### config.mk
export PLATFORM = ihp-sg13g2
export DESIGN_NAME = oled_spi_receiver
export DESIGN_NICKNAME = d
export VERILOG_FILES = /design/src/rtl/oled_spi_receiver.sv
export SDC_FILE = /design/constraint.sdc
export NUM_CORES = 1
export LEC_CHECK = 0
export BUFFER_PORTS_ARGS = -buffer_cell sg13g2_buf_2
export CORE_AREA = 18 18 185 188
export DETAILED_ROUTE_END_ITERATION = 8
export DIE_AREA = 0 0 203 206
export PLACE_DENSITY_LB_ADDON = 0.3
export SLEW_MARGIN = 40
export SYNTH_ARGS = -nofsm -noshare
export SYNTH_HDL_FRONTEND = slang
export SYNTH_SLANG_ARGS = --single-unit
### constraint.sdc
create_clock -name clk -period 2.4 [get_ports clk]
set_input_delay 0.12 -clock clk [delete_from_list [all_inputs] [get_ports clk]]
set_output_delay 0.12 -clock clk [all_outputs]
set_load 0.03 [all_outputs]
### src/rtl/oled_spi_receiver.sv
// oled_spi_receiver
//   Display-side end of the OLED SPI link. Oversamples sck/mosi/cs/dc/res on
//   the system clock, assembles MSB-first bytes, decodes the SSD1306-style
//   command subset (display on/off, addressing mode, column/page windows) and
//   turns data bytes into framebuffer writes with address auto-increment.
//
// Ports
//   clk, reset     system clock, asynchronous active-low reset
//   sck, mosi      SPI mode 0 clock and data (MSB first)
//   cs, dc, res    chip select (low), data/command select, panel reset (low)
//   byte_valid     one-cycle strobe per completed byte
//   byte_data      completed byte, held until the next strobe
//   byte_is_data   dc value captured with byte_data
//   fb_we          one-cycle framebuffer write strobe
//   fb_addr        page*COLS + col
//   fb_wdata       write data, bit 0 = top pixel row of the page
//   display_on     set by 0xAF, cleared by 0xAE
//   addr_mode      0 horizontal, 1 vertical, 2 page
//   frame_done     one-cycle strobe after the write that wraps the pointer
//                  back to (col_start, page_start)

module oled_spi_receiver #(
  parameter int COLS        = 128,
  parameter int PAGES       = 4,
  parameter int SYNC_STAGES = 2,
  parameter int AW          = $clog2(COLS * PAGES)
) (
  input  logic          clk,
  input  logic          reset,
  input  logic          sck,
  input  logic          mosi,
  input  logic          cs,
  input  logic          dc,
  input  logic          res,
  output logic          byte_valid,
  output logic [7:0]    byte_data,
  output logic          byte_is_data,
  output logic          fb_we,
  output logic [AW-1:0] fb_addr,
  output logic [7:0]    fb_wdata,
  output logic          display_on,
  output logic [1:0]    addr_mode,
  output logic          frame_done
);

  localparam int CW = $clog2(COLS);
  localparam int PW = $clog2(PAGES);

  // Synchronizer lane order: {res, dc, cs, mosi, sck}; cs idles high.
  localparam logic [4:0] SYNC_RST = 5'b00100;

  typedef enum logic [1:0] {
    ST_CMD,
    ST_ARG1,
    ST_ARG2
  } state_e;

  logic [SYNC_STAGES-1:0][4:0] sync_q;
  logic sck_prev_q;
  logic sck_s, mosi_s, cs_s, dc_s, res_s;
  logic sck_rise;

  assign sck_s  = sync_q[SYNC_STAGES-1][0];
  assign mosi_s = sync_q[SYNC_STAGES-1][1];
  assign cs_s   = sync_q[SYNC_STAGES-1][2];
  assign dc_s   = sync_q[SYNC_STAGES-1][3];
  assign res_s  = sync_q[SYNC_STAGES-1][4];

  assign sck_rise = sck_s & ~sck_prev_q & ~cs_s;

  always_ff @(posedge clk or negedge reset) begin
    if (!reset) begin
      sync_q     <= {SYNC_STAGES{SYNC_RST}};
      sck_prev_q <= 1'b0;
    end else begin
      sync_q[0] <= {res, dc, cs, mosi, sck};
      for (int unsigned i = 1; i < SYNC_STAGES; i++) begin
        sync_q[i] <= sync_q[i-1];
      end
      sck_prev_q <= sck_s;
    end
  end

  state_e          state_q, state_d;
  logic [7:0]      op_q, op_d;
  logic [2:0]      bitcnt_q, bitcnt_d;
  logic [6:0]      shreg_q, shreg_d;
  logic            byte_valid_q, byte_valid_d;
  logic [7:0]      byte_data_q, byte_data_d;
  logic            byte_is_data_q, byte_is_data_d;
  logic            fb_we_q, fb_we_d;
  logic [AW-1:0]   fb_addr_q, fb_addr_d;
  logic [7:0]      fb_wdata_q, fb_wdata_d;
  logic            display_on_q, display_on_d;
  logic [1:0]      addr_mode_q, addr_mode_d;
  logic [CW-1:0]   col_q, col_d, col_start_q, col_start_d, col_end_q, col_end_d;
  logic [PW-1:0]   page_q, page_d, page_start_q, page_start_d, page_end_q, page_end_d;
  logic            fd_pend_q, fd_pend_d;
  logic            frame_done_q, frame_done_d;

  logic [7:0]      new_byte;
  logic            col_wrap, page_wrap;
  logic [CW-1:0]   col_next;
  logic [PW-1:0]   page_next;

  assign new_byte  = {shreg_q, mosi_s};
  assign col_wrap  = (col_q == col_end_q) || (col_q == CW'(COLS - 1));
  assign page_wrap = (page_q == page_end_q) || (page_q == PW'(PAGES - 1));
  assign col_next  = col_wrap ? col_start_q : col_q + CW'(1);
  assign page_next = page_wrap ? page_start_q : page_q + PW'(1);

  always_comb begin
    state_d        = state_q;
    op_d           = op_q;
    bitcnt_d       = bitcnt_q;
    shreg_d        = shreg_q;
    byte_valid_d   = 1'b0;
    byte_data_d    = byte_data_q;
    byte_is_data_d = byte_is_data_q;
    fb_we_d        = 1'b0;
    fb_addr_d      = fb_addr_q;
    fb_wdata_d     = fb_wdata_q;
    display_on_d   = display_on_q;
    addr_mode_d    = addr_mode_q;
    col_d          = col_q;
    col_start_d    = col_start_q;
    col_end_d      = col_end_q;
    page_d         = page_q;
    page_start_d   = page_start_q;
    page_end_d     = page_end_q;
    fd_pend_d      = 1'b0;
    // frame_done trails the wrapping write by one cycle
    frame_done_d   = fd_pend_q;

    if (cs_s) begin
      bitcnt_d = '0;
    end else if (sck_rise) begin
      shreg_d  = new_byte[6:0];
      bitcnt_d = bitcnt_q + 3'd1;
      if (bitcnt_q == 3'd7) begin
        byte_valid_d   = 1'b1;
        byte_data_d    = new_byte;
        byte_is_data_d = dc_s;
        if (dc_s) begin
          fb_we_d    = 1'b1;
          fb_addr_d  = AW'({page_q, col_q});
          fb_wdata_d = new_byte;
          case (addr_mode_q)
            2'd0: begin
              col_d = col_next;
              if (col_wrap) page_d = page_next;
              fd_pend_d = col_wrap & page_wrap;
            end
            2'd1: begin
              page_d = page_next;
              if (page_wrap) col_d = col_next;
              fd_pend_d = col_wrap & page_wrap;
            end
            default: col_d = col_next;
          endcase
        end else begin
          case (state_q)
            ST_CMD: begin
              case (new_byte)
                8'hAE: display_on_d = 1'b0;
                8'hAF: display_on_d = 1'b1;
                8'h20, 8'h21, 8'h22, 8'h81, 8'h8D, 8'hA8,
                8'hD3, 8'hD5, 8'hD9, 8'hDA, 8'hDB: begin
                  op_d    = new_byte;
                  state_d = ST_ARG1;
                end
                default: ;
              endcase
            end
            ST_ARG1: begin
              state_d = ST_CMD;
              if (op_q == 8'h20) begin
                addr_mode_d = (new_byte[1:0] == 2'd3) ? 2'd2 : new_byte[1:0];
              end else if (op_q == 8'h21) begin
                col_start_d = new_byte[CW-1:0];
                state_d     = ST_ARG2;
              end else if (op_q == 8'h22) begin
                page_start_d = new_byte[PW-1:0];
                state_d      = ST_ARG2;
              end
            end
            ST_ARG2: begin
              state_d = ST_CMD;
              if (op_q == 8'h21) begin
                col_end_d = new_byte[CW-1:0];
                col_d     = col_start_q;
              end else begin
                page_end_d = new_byte[PW-1:0];
                page_d     = page_start_q;
              end
            end
            default: state_d = ST_CMD;
          endcase
        end
      end
    end

    // Synchronized panel reset behaves like the async reset, synchronously
    if (!res_s) begin
      state_d        = ST_CMD;
      op_d           = '0;
      bitcnt_d       = '0;
      shreg_d        = '0;
      byte_valid_d   = 1'b0;
      byte_data_d    = '0;
      byte_is_data_d = 1'b0;
      fb_we_d        = 1'b0;
      fb_addr_d      = '0;
      fb_wdata_d     = '0;
      display_on_d   = 1'b0;
      addr_mode_d    = 2'd2;
      col_d          = '0;
      col_start_d    = '0;
      col_end_d      = '1;
      page_d         = '0;
      page_start_d   = '0;
      page_end_d     = '1;
      fd_pend_d      = 1'b0;
      frame_done_d   = 1'b0;
    end
  end

  always_ff @(posedge clk or negedge reset) begin
    if (!reset) begin
      state_q        <= ST_CMD;
      op_q           <= '0;
      bitcnt_q       <= '0;
      shreg_q        <= '0;
      byte_valid_q   <= 1'b0;
      byte_data_q    <= '0;
      byte_is_data_q <= 1'b0;
      fb_we_q        <= 1'b0;
      fb_addr_q      <= '0;
      fb_wdata_q     <= '0;
      display_on_q   <= 1'b0;
      addr_mode_q    <= 2'd2;
      col_q          <= '0;
      col_start_q    <= '0;
      col_end_q      <= '1;
      page_q         <= '0;
      page_start_q   <= '0;
      page_end_q     <= '1;
      fd_pend_q      <= 1'b0;
      frame_done_q   <= 1'b0;
    end else begin
      state_q        <= state_d;
      op_q           <= op_d;
      bitcnt_q       <= bitcnt_d;
      shreg_q        <= shreg_d;
      byte_valid_q   <= byte_valid_d;
      byte_data_q    <= byte_data_d;
      byte_is_data_q <= byte_is_data_d;
      fb_we_q        <= fb_we_d;
      fb_addr_q      <= fb_addr_d;
      fb_wdata_q     <= fb_wdata_d;
      display_on_q   <= display_on_d;
      addr_mode_q    <= addr_mode_d;
      col_q          <= col_d;
      col_start_q    <= col_start_d;
      col_end_q      <= col_end_d;
      page_q         <= page_d;
      page_start_q   <= page_start_d;
      page_end_q     <= page_end_d;
      fd_pend_q      <= fd_pend_d;
      frame_done_q   <= frame_done_d;
    end
  end

  assign byte_valid   = byte_valid_q;
  assign byte_data    = byte_data_q;
  assign byte_is_data = byte_is_data_q;
  assign fb_we        = fb_we_q;
  assign fb_addr      = fb_addr_q;
  assign fb_wdata     = fb_wdata_q;
  assign display_on   = display_on_q;
  assign addr_mode    = addr_mode_q;
  assign frame_done   = frame_done_q;

endmodule

==> results of run 1 <==
==> layer usage <==
| metal | routed length (microns) | GRT usage (%) | up-vias |
|---|---|---|---|
| Metal4 | 235 | 0.0972 | 2 |
| Metal3 | 7130 | 8.49 | 51 |
| Metal1 | - | - | 1806 |
| Metal5 | 12 | 0 | - |
| Metal2 | 8490 | 13.3 | 1651 |
==> Yosys cell counts, drive strengths merged <==
| library cell | number | share of area [%] |
|---|---|---|
| dfrbpq | 91 | 55 |
| a21oi | 41 | 5.0 |
| buf | 40 | 5.4 |
| nand3 | 32 | 3.6 |
| nor2 | 32 | 2.9 |
| nand2 | 30 | 2.7 |
| inv | 29 | 2.0 |
| o21ai | 23 | 2.6 |
| a22oi | 20 | 2.7 |
| mux2 | 18 | 4.0 |
| and2 | 16 | 1.8 |
| nand4 | 12 | 1.6 |
| nor3 | 11 | 1.2 |
| a21o | 10 | 1.6 |
| nor2b | 9 | 1.1 |
| xnor2 | 8 | 1.4 |
| and3 | 7 | 1.1 |
| and4 | 7 | 1.2 |
| nand2b | 7 | 0.78 |
| or4 | 4 | 0.73 |
| nor4 | 3 | 0.67 |
| or2 | 3 | 0.33 |
| xor2 | 3 | 0.53 |
| a221oi | 2 | 0.36 |
| nand3b | 1 | 0.16 |
| or3 | 1 | 0.16 |
==> cell type report <==
class                           instances  area [sq um]
Fill cell                            1798         18400
Sequential cell                        91          4460
Multi-Input combinational cell        300          3110
Timing Repair Buffer                   88           753
Clock buffer                           17           749
Inverter                               29           160
Clock inverter                          5          27.2
==> through the flow <==
step                setup slack [ns]  cells
finish                         0.786    530
global route                   0.645    530
CTS                            0.802    530
detailed placement             0.810    503
global placement               0.877    503
floorplan                       1.17    460
==> registers in the layout, indices dropped and copies added (netlist names), 2 cells and up <==
| name | flops |
|---|---|
| fb_addr | 9 |
| byte_data | 8 |
| fb_wdata | 8 |
| op_q | 8 |
| col_end_q | 7 |
| col_q | 7 |
| col_start_q | 7 |
| shreg_q | 7 |
| sync_q | 5 |
| bitcnt_q | 3 |
| addr_mode | 2 |
| page_end_q | 2 |
| page_q | 2 |
| page_start_q | 2 |
| state_q | 2 |
==> worst max path at each step <==
stage / to / slack [ns] / depth (start not counted)
after global placement: col_q[3] / 0.88 / 7
after CTS: col_q[3] / 0.80 / 7
after global routing: col_q[3] / 0.65 / 7
after detailed placement: col_q[3] / 0.81 / 7
final: col_q[3] / 0.79 / 7
after floorplan: col_q[1] / 1.17 / 9
==> power groups by stage <==
| stage | Sequential [W] | Clock [W] | Combinational, W |
|---|---|---|---|
| after floorplan | 0.00210 | 0 | 0.0000620 |
| after global placement | 0.00210 | 0 | 0.0000948 |
| after detailed placement | 0.00210 | 0 | 0.0000956 |
| after CTS | 0.00208 | 0.00150 | 0.000101 |
| after global routing | 0.00209 | 0.00156 | 0.000112 |
| final | 0.00208 | 0.00147 | 0.000100 |
==> cell families after synthesis <==
kind of cell           after synthesis
multiplexers                        18
AO/OA/AOI/OAI                       96
buffers and inverters               69
XOR/XNOR                            11
AND/OR/NAND/NOR                    175
flip-flops                          91
==> repair_timing <==
item,4_1_cts,5_1_grt
hold buffers,5,0
setup buffers,0,0
endpoints found under the hold margin,5,0
==> critical path, cell delays in order, from the launching register on <==
cell,delay (ns)
dfrbpq_1,0.22
nor2b_2,0.14
nand4_1,0.25
o21ai_1,0.19
nand3_1,0.30
buf_1,0.19
a22oi_1,0.13
a21oi_2,0.07
==> impl_metrics.py, run 1 <==
metrics = {
    "layout": {
        "syn_to_final_growth_pct": 13.3,
        "nNetsFinal": 534,
        "fin_area_sq_um": 9260,
        "final_common_cell": "dfrbpq_1",
        "layout_common_cells": "91 x dfrbpq_1, 45 x buf_1, 38 x buf_2",
        "antenna_cells": 0,
        "drive_above_1_share_pct": 13.4,
        "utilization_pct": 33.4,
    },
    "clocking": {
        "h-tree-depth": 4,
        "cts_resized": 0,
        "cts_tree": "built",
        "clockBufferDepth": 2,
        "cts_root_buffer": "buf_8",
        "cts.sinks": 91,
        "numCtsBuffers": 17,
        "clkSlewWorstSetupHoldPaths_ns": 0.03,
        "clkLatencyLatePin_ns": 0.30,
    },
    "power": {
        "vdd_drop_max_v": 0.00445,
        "power.density_nw_per_um2": 395,
        "p_leak_nw": 1200,
        "power_switching_w": 0.000549,
        "p_sw_share_pct": 15.0,
        "comb_power_share_pct": 2.7,
        "seqPwrFrac_pct": 57.0,
        "power_w": 0.00366,
        "internal_power_w": 0.00311,
        "clockPowerShare_pct": 40.3,
    },
    "yosys": {
        "netlist_instances": 460,
        "syn-mean-instance-area_sq_um": 17.8,
        "yosysUniqueCellTypes": 36,
        "synth-simple-area-share_pct": 20.1,
        "ys_ff_latch": 91,
        "muxShareOfSynthArea_pct": 4.00,
        "ys_warn_count": 1,
        "synth_compound_area_share_pct": 12.1,
        "synth_comb_area_leader": "simple AND/OR/NAND/NOR gates",
        "yosysSeqAreaShare_pct": 54.6,
        "synth_area_sq_um": 8170,
        "synth_xor_area_share_pct": 1.95,
        "synth_nets": 467,
    },
    "die": {
        "fp.dieW_microns": 203,
        "coreArea_sq_um": 27700,
        "rows": 44,
        "tapCellCount": 0,
        "dieArea_sq_um": 41800,
        "initial_core_util_pct": 29.5,
        "die_height_microns": 206,
        "io_pins": 39,
    },
    "job": {
        "cap_violations": 0,
    },
    "route": {
        "wl_mm": 15.9,
        "drc": 0,
        "firstDrtPassIters": 4,
        "ant_nets": 0,
        "viasPerCell": 6.62,
        "detail_route.iter0.violations": 166,
        "wl_per_cell_microns": 29.9,
        "via_count": 3510,
    },
    "sta": {
        "setup_violations": 0,
        "period_share_pct": 67.3,
        "finalClockSkew_ns": 0.00287,
        "tightest_slew_ns": 0.366,
        "rsz0062_at_grt": "no",
        "hold_viol": 0,
        "max_slew_margin_pct": 85.4,
        "final.setup.tns_ns": 0,
        "fin_crit_ns": 1.61,
        "slew_violations": 0,
        "holdWs_ns": 0.0823,
        "drv_fanout": 1,
        "timing.fmax_mhz": 619,
    },
    "placed_design": {
        "postPlaceCellArea_sq_um": 8400,
        "dp_hpwl_mm": 12.1,
        "gp_congestion": 0.490,
        "port-buffer-count": 38,
    },
    "global_route": {
        "grt_pass1_wl_mm": 25.2,
        "overflow": 0,
        "grt_max_degree": 17,
        "grt_antenna_before_repair": 0,
        "grt_pass1_vias": 3663,
        "grtUsageTotal_pct": 5.32,
    },
    "setup_path": {
        "crit_path_end_kind": "flop",
        "crit_required_ns": 2.57,
        "critPathLaunchType": "flop",
        "cp_max_fo": 7,
        "ff2ff_setup_slack_ns": 0.79,
        "worstSetupPathType": "flop to flop",
        "worst-r2r-cell-count": 7,
        "arrival_ns": 1.79,
        "reg2reg_to": "col_q[3]",
        "crit_start": "op_q[0]",
        "timing.rr.start": "op_q[0]",
    },
    "worst_hold_path": {
        "min_path_type": "input port to async pin",
    },
    "outcome": {
        "status": "complete, but fails checks",
        "violations": "max-fanout violations",
    },
}
Note: power is estimated with default switching activity, not from simulation.
==> run 2, diff against run 1 <==
--- a/config.mk
+++ b/config.mk
@@ -5,10 +5,11 @@
 export SDC_FILE = /design/constraint.sdc
 export NUM_CORES = 1
 export LEC_CHECK = 0
+export ABC_AREA = 1
 export BUFFER_PORTS_ARGS = -buffer_cell sg13g2_buf_2
-export CORE_AREA = 18 18 185 188
+export CORE_AREA = 18 18 178 181
 export DETAILED_ROUTE_END_ITERATION = 8
-export DIE_AREA = 0 0 203 206
+export DIE_AREA = 0 0 196 199
 export PLACE_DENSITY_LB_ADDON = 0.3
 export SLEW_MARGIN = 40
 export SYNTH_ARGS = -nofsm -noshare
==> constraint.sdc (replaced) <==
create_clock -name clk -period 1.54 [get_ports clk]
set_input_delay 0.077 -clock clk [delete_from_list [all_inputs] [get_ports clk]]
set_output_delay 0.077 -clock clk [all_outputs]
set_load 0.03 [all_outputs]
==> run 2 against run 1 <==
  * Synthesized cell count rose by 2.8%
  * Cell count grew 7.4%
  * The flow still finishes with violations (max-fanout violations)
  * Synthesized area down 7.3%
  * Via count shrank 6.3%
  * Clock power increased by 54%
  * Clock-buffer cell count unchanged
  * Maximum frequency is 20% higher
  * Worst setup slack worse by 0.59 ns
  * Non-clock buffer count rose by 1
  * Sequential cell count stayed put
  * Sequential power increased by 63%
  * Combinational power increased to 3.2 times the previous value
==> impl_metrics.py, run 2 <==
metrics = {
    "outcome": {
        "status": "complete, but fails checks",
        "violations": "max-fanout violations",
    },
    "sta": {
        "final.setup.tns_ns": 0,
        "rsz0062_at_grt": "no",
        "finalClockSkew_ns": 0.00610,
        "period_share_pct": 87.3,
        "slew_violations": 0,
        "tightest_slew_ns": 0.274,
        "drv_fanout": 1,
        "max_slew_margin_pct": 89.1,
        "hold_viol": 0,
        "timing.fmax_mhz": 744,
        "setup_violations": 0,
        "fin_crit_ns": 1.34,
    },
    "setup_path": {
        "crit_path_end_kind": "flop",
        "cp_max_fo": 7,
        "crit_required_ns": 1.71,
        "ff2ff_setup_slack_ns": 0.20,
        "arrival_ns": 1.52,
        "worstSetupPathType": "flop to flop",
        "critPathLaunchType": "flop",
    },
    "die": {
        "dieArea_sq_um": 39000,
        "initial_core_util_pct": 29.9,
        "coreArea_sq_um": 25300,
        "fp.dieW_microns": 196,
        "die_height_microns": 199,
        "io_pins": 39,
        "rows": 42,
        "tapCellCount": 0,
    },
    "yosys": {
        "yosysMostFrequentCell": "nand2_1",
        "yosysSeqAreaShare_pct": 58.9,
        "synth_top_cells_by_area": "dfrbpq_1 59%, nand2_1 13%, o21ai_1 6.6%",
        "synthFlopType": "dfrbpq_1",
        "ys_ff_latch": 91,
        "yosysUniqueCellTypes": 23,
        "ys_warn_count": 1,
        "synthDominantCellAreaShare_pct": 58.9,
        "netlist_instances": 473,
        "syn-mean-instance-area_sq_um": 16.0,
        "synth_area_sq_um": 7570,
        "synth_commonest_cells": "132 x nand2_1, 91 x dfrbpq_1, 55 x o21ai_1, 42 x inv_1, 35 x nor2_1",
        "synth_nets": 480,
        "synth_area_leader_cell": "dfrbpq_1",
    },
    "route": {
        "viasPerCell": 5.78,
        "firstDrtPassIters": 4,
        "via_count": 3289,
        "ant_nets": 0,
        "wl_mm": 14.0,
        "drc": 0,
        "wl_per_cell_microns": 24.6,
        "detail_route.iter0.violations": 201,
    },
    "global_route": {
        "metal2_usage_pct": 13.2,
        "grt_max_degree": 17,
        "overflow": 0,
        "grt_busiest_layer": "Metal2",
        "grt_pass1_vias": 3412,
        "metal3_usage_pct": 7.56,
        "grt_pass1_wl_mm": 22.4,
        "grtUsagemetal4_pct": 0,
        "grtUsageTotal_pct": 5.01,
        "grt_antenna_before_repair": 0,
    },
    "layout": {
        "syn_to_final_growth_pct": 18.7,
        "antenna_cells": 0,
        "final_cells": 569,
        "nNetsFinal": 573,
        "drive_above_1_share_pct": 12.1,
        "nFillCells": 1650,
        "utilization_pct": 35.5,
        "largest_reg_flops": 9,
        "final_common_cell": "nand2_1",
        "layout_common_cells": "132 x nand2_1, 91 x dfrbpq_1, 55 x o21ai_1",
    },
    "job": {
        "cap_violations": 0,
    },
    "placed_design": {
        "dp_hpwl_mm": 11.0,
        "port-buffer-count": 38,
        "gp_congestion": 0.454,
        "dp_cells": 542,
    },
    "clocking": {
        "clkLatencyLatePin_ns": 0.29,
        "clockBufferDepth": 2,
        "numCtsBuffers": 17,
        "cts.sinks": 91,
        "h-tree-depth": 4,
        "cts_tree": "built",
        "cts_root_buffer": "buf_8",
        "clkSlewWorstSetupHoldPaths_ns": 0.03,
    },
    "power": {
        "p_leak_nw": 1060,
        "vdd_drop_max_v": 0.0774,
        "power.density_nw_per_um2": 667,
    },
    "worst_hold_path": {
        "min_path_type": "input port to async pin",
    },
}
## run 2: cell types whose count changed after synthesis, sizes merged, moves of 6 or more
cell / previous run / this run
nand2b: 7 / 13
a21oi: 41 / 14
o21ai: 23 / 55
mux2: 18 / 1
and4: 7 / 0
nand2: 30 / 138
and2: 16 / 0
nand4: 12 / 3
buf: 40 / 15
inv: 29 / 43
a22oi: 20 / 0
## run 2: layout make-up
class                   instances  area, sq um  area share [%]
clock buffers                  17          749            8.34
clock inverters                 5         27.2           0.303
inverters                      43          236            2.62
multi-input cells             324         2750            30.5
flip-flops and latches         91         4460            49.6
repair buffers                 89          773            8.60
## run 2: metrics by stage
stage                     power, W  cell area (sq um)  hold slack, ns  setup WS [ns]
after floorplan            0.00362               7570           0.109          0.446
after global placement     0.00374               8130           0.170          0.211
after detailed placement   0.00375               8130           0.170          0.193
after CTS                  0.00604               8990          0.0648          0.173
after global routing       0.00618               8990          0.0631         0.0409
final                      0.00599               8990          0.0571          0.196
## run 2: final timing paths
kind,cells past startpoint,startpoint,to
setup / recovery,9,sck_s,op_q[3]
hold / removal,1,reset,shreg_q[3]
setup reg to reg,9,sck_s,op_q[3]
hold reg to reg,0,sync_q[3],dc_s
max in group asynchronous,3,reset,byte_data[1]
min in group clk,0,sync_q[3],dc_s
## run 2: layer usage
layer	share of wire, %	wire length (microns)
Metal2	56	7820
Metal3	41	5700
Metal4	3.2	453
Metal5	0.15	21
## run 2: where the power goes
part	switching (W)	total [W]	internal, W
combinational	0.000203	0.000323	0.000119
clock	0.000703	0.00227	0.00156
sequential	0.0000688	0.00340	0.00334
## run 2: cell families (layout without fill, tap and decap cells)
family          count (synthesis)  after routing  synth area share, %
xor+xnor                        7              7                 1.34
simple gates                  241            241                 25.3
compound gates                 75             75                 9.35
mux                             1              1                0.240
buf+inv                        58            154                 4.86
flops                          91             91                 58.9
## run 2: repair_timing
action | CTS | global route
hold buffers | 5 | 0
endpoints found under the hold margin | 5 | 0
endpoints found under the setup margin | 0 | 0
setup buffers | 0 | 0
resized for setup | 0 | 0
## run 2: critical path, stage by stage (launching register included)
cell	delay, ns
dfrbpq_1	0.21
nand2_2	0.07
nor2b_2	0.06
nand2_2	0.11
nand2_2	0.07
nand2_2	0.09
a21oi_1	0.22
buf_1	0.20
nand3_1	0.13
nand2_1	0.06
==> run 3, diff against run 2 <==
--- a/config.mk
+++ b/config.mk
@@ -5,11 +5,11 @@
 export SDC_FILE = /design/constraint.sdc
 export NUM_CORES = 1
 export LEC_CHECK = 0
-export ABC_AREA = 1
+export ABC_AREA = 0
 export BUFFER_PORTS_ARGS = -buffer_cell sg13g2_buf_2
-export CORE_AREA = 18 18 178 181
+export CORE_AREA = 18 18 185 188
 export DETAILED_ROUTE_END_ITERATION = 8
-export DIE_AREA = 0 0 196 199
+export DIE_AREA = 0 0 203 206
 export PLACE_DENSITY_LB_ADDON = 0.3
 export SLEW_MARGIN = 40
 export SYNTH_ARGS = -nofsm -noshare
==> run 3 against run 2 <==
  * The run still ends with max-fanout violations unresolved
  * Critical path depth shrank 1
  * Combinational power shrank 50%
  * Sequential power shrank 4%
  * Core utilization shrank 1.8 points
  * Worst hold slack lost 0.016 ns
  * Sequential share of layout area shrank 1.9 points
  * Highest routed layer is now Metal4
  * First-iteration DRC count shrank 9.0%
==> impl_metrics.py, run 3 (synthesis gave the netlist of run 1 again) <==
metrics = {
    "die": {
        "die_height_microns": 206,
        "io_pins": 39,
        "fp.dieW_microns": 203,
        "dieArea_sq_um": 41800,
        "coreArea_sq_um": 27700,
        "initial_core_util_pct": 29.5,
        "tapCellCount": 0,
        "rows": 44,
    },
    "global_route": {
        "overflow": 0,
        "grt_antenna_before_repair": 0,
        "grt_pass1_vias": 3676,
        "grtUsageTotal_pct": 5.38,
        "grt_max_degree": 17,
        "grt_pass1_wl_mm": 25.5,
    },
    "sta": {
        "period_share_pct": 94.4,
        "tightest_slew_ns": 0.336,
        "drv_fanout": 1,
        "hold_viol": 0,
        "setup_ws_ns": 0.0867,
        "timing.fmax_mhz": 688,
        "fin_crit_ns": 1.45,
        "slew_violations": 0,
        "max_slew_margin_pct": 86.6,
        "finalClockSkew_ns": 0.00290,
        "setup_violations": 0,
    },
    "clocking": {
        "cts.sinks": 91,
        "h-tree-depth": 4,
        "clkLatencyLatePin_ns": 0.30,
        "clkSlewWorstSetupHoldPaths_ns": 0.03,
        "numCtsBuffers": 17,
        "cts_tree": "built",
        "cts_root_buffer": "buf_8",
        "clockBufferDepth": 2,
    },
    "setup_path": {
        "crit_required_ns": 1.71,
        "arrival_ns": 1.63,
        "cp_max_fo": 8,
        "cp_cell_sequence": "xnor2_1 -> nor4_2 -> buf_2 -> a21o_1 -> buf_1 -> or4_2 -> a21o_1 -> a21oi_2",
        "max_stage_delay_ns": 0.24,
        "crit_path_frequent_cell": "a21o_1",
        "worstSetupPathType": "flop to flop",
        "crit_start": "col_q[3]",
        "timing.rr.start": "col_q[3]",
        "critPathLaunchType": "flop",
        "crit_path_end_kind": "flop",
        "slowest_stage": "dfrbpq_1",
    },
    "layout": {
        "drive_above_1_share_pct": 15.0,
        "nNetsFinal": 544,
        "final_cells": 540,
        "largest_reg_flops": 9,
        "antenna_cells": 0,
        "layout_common_cells": "90 x dfrbpq_1, 47 x buf_1, 45 x buf_2",
        "syn_to_final_growth_pct": 14.5,
        "final_common_cell": "dfrbpq_1",
    },
    "worst_hold_path": {
        "min_path_type": "input port to async pin",
    },
    "route": {
        "viasPerCell": 6.62,
        "wl_per_cell_microns": 30.1,
        "drc": 0,
        "firstDrtPassIters": 4,
        "drt-metal2-wl_mm": 8.51,
        "metal3_length_mm": 7.22,
        "metal4_wirelength_microns": 519,
        "ant_nets": 0,
        "wl_mm": 16.2,
        "detail_route.iter0.violations": 183,
        "via_count": 3576,
    },
    "outcome": {
        "violations": "max-fanout violations",
        "status": "complete, but fails checks",
    },
    "placed_design": {
        "dp_hpwl_mm": 12.3,
        "place_ws_ns": 0.0430,
        "gp_congestion": 0.482,
        "port-buffer-count": 38,
        "dp_cells": 508,
    },
    "job": {
        "cap_violations": 0,
    },
    "power": {
        "power.density_nw_per_um2": 610,
        "vdd_drop_max_v": 0.00615,
        "p_leak_nw": 1190,
    },
}
==> run 3: routing by layer <==
metal | share of wire (%) | GRT usage, % | vias up
Metal1 | - | - | 1821
Metal2 | 52 | 13.4 | 1675
Metal5 | 0 | 0 | -
Metal4 | 3.2 | 0.216 | 0
Metal3 | 44 | 8.53 | 80
==> run 3: worst paths after layout <==
check | to | slack [ns] | cells after the start
setup / recovery | col_q[1] | 0.09 | 8
hold / removal | fb_addr[8] | 0.04 | 1
setup reg to reg | col_q[1] | 0.09 | 8
hold reg to reg | mosi_s | 0.19 | 0
max in group asynchronous | op_q[6] | 0.95 | 3
min in group clk | mosi_s | 0.19 | 0
==> run 3: through the flow <==
| stage | hold slack, ns | setup TNS [ns] | power, W | util, % | instance area (sq um) |
|---|---|---|---|---|---|
| floorplan | 0.109 | 0 | 0.00336 | - | 8170 |
| global placement | 0.170 | 0 | 0.00343 | 30.5 | 8450 |
| detailed placement | 0.169 | 0 | 0.00343 | 30.5 | 8450 |
| CTS | 0.00732 | 0 | 0.00575 | 33.6 | 9310 |
| global route | 0.0188 | -0.00846 | 0.00585 | 33.8 | 9360 |
| finish | 0.0406 | 0 | 0.00571 | 33.8 | 9360 |
==> run 3: worst max-delay path, delay by kind of cell (launching register included) <==
family                 cells  cell delay [ns]
AND/OR/NAND/NOR            2             0.33
buffers and inverters      2             0.32
AO/OA/AOI/OAI              3             0.30
flip-flops                 1             0.24
XOR/XNOR                   1             0.14
==> run 3: what timing repair did <==
| action | 4_1_cts | 5_1_grt |
|---|---|---|
| gates resized for setup | 0 | 2 |
| endpoints found under the hold margin | 5 | 0 |
| hold buffers | 5 | 0 |
| setup endpoints to repair | 0 | 5 |
| setup buffers | 0 | 5 |
==> run 3: final cells by class <==
type	instances	area, sq um
fill	1797	18300
multi-input combinational	300	3120
sequential	91	4460
timing repair buffer	98	846
clock buffer	17	749
clock inverter	5	27.2
inverter	29	160
==> run 3: power by group <==
group | internal (W) | switching, W
sequential | 0.00323 | 0.0000220
clock | 0.00156 | 0.000734
combinational | 0.0000587 | 0.000104
total | 0.00485 | 0.000860
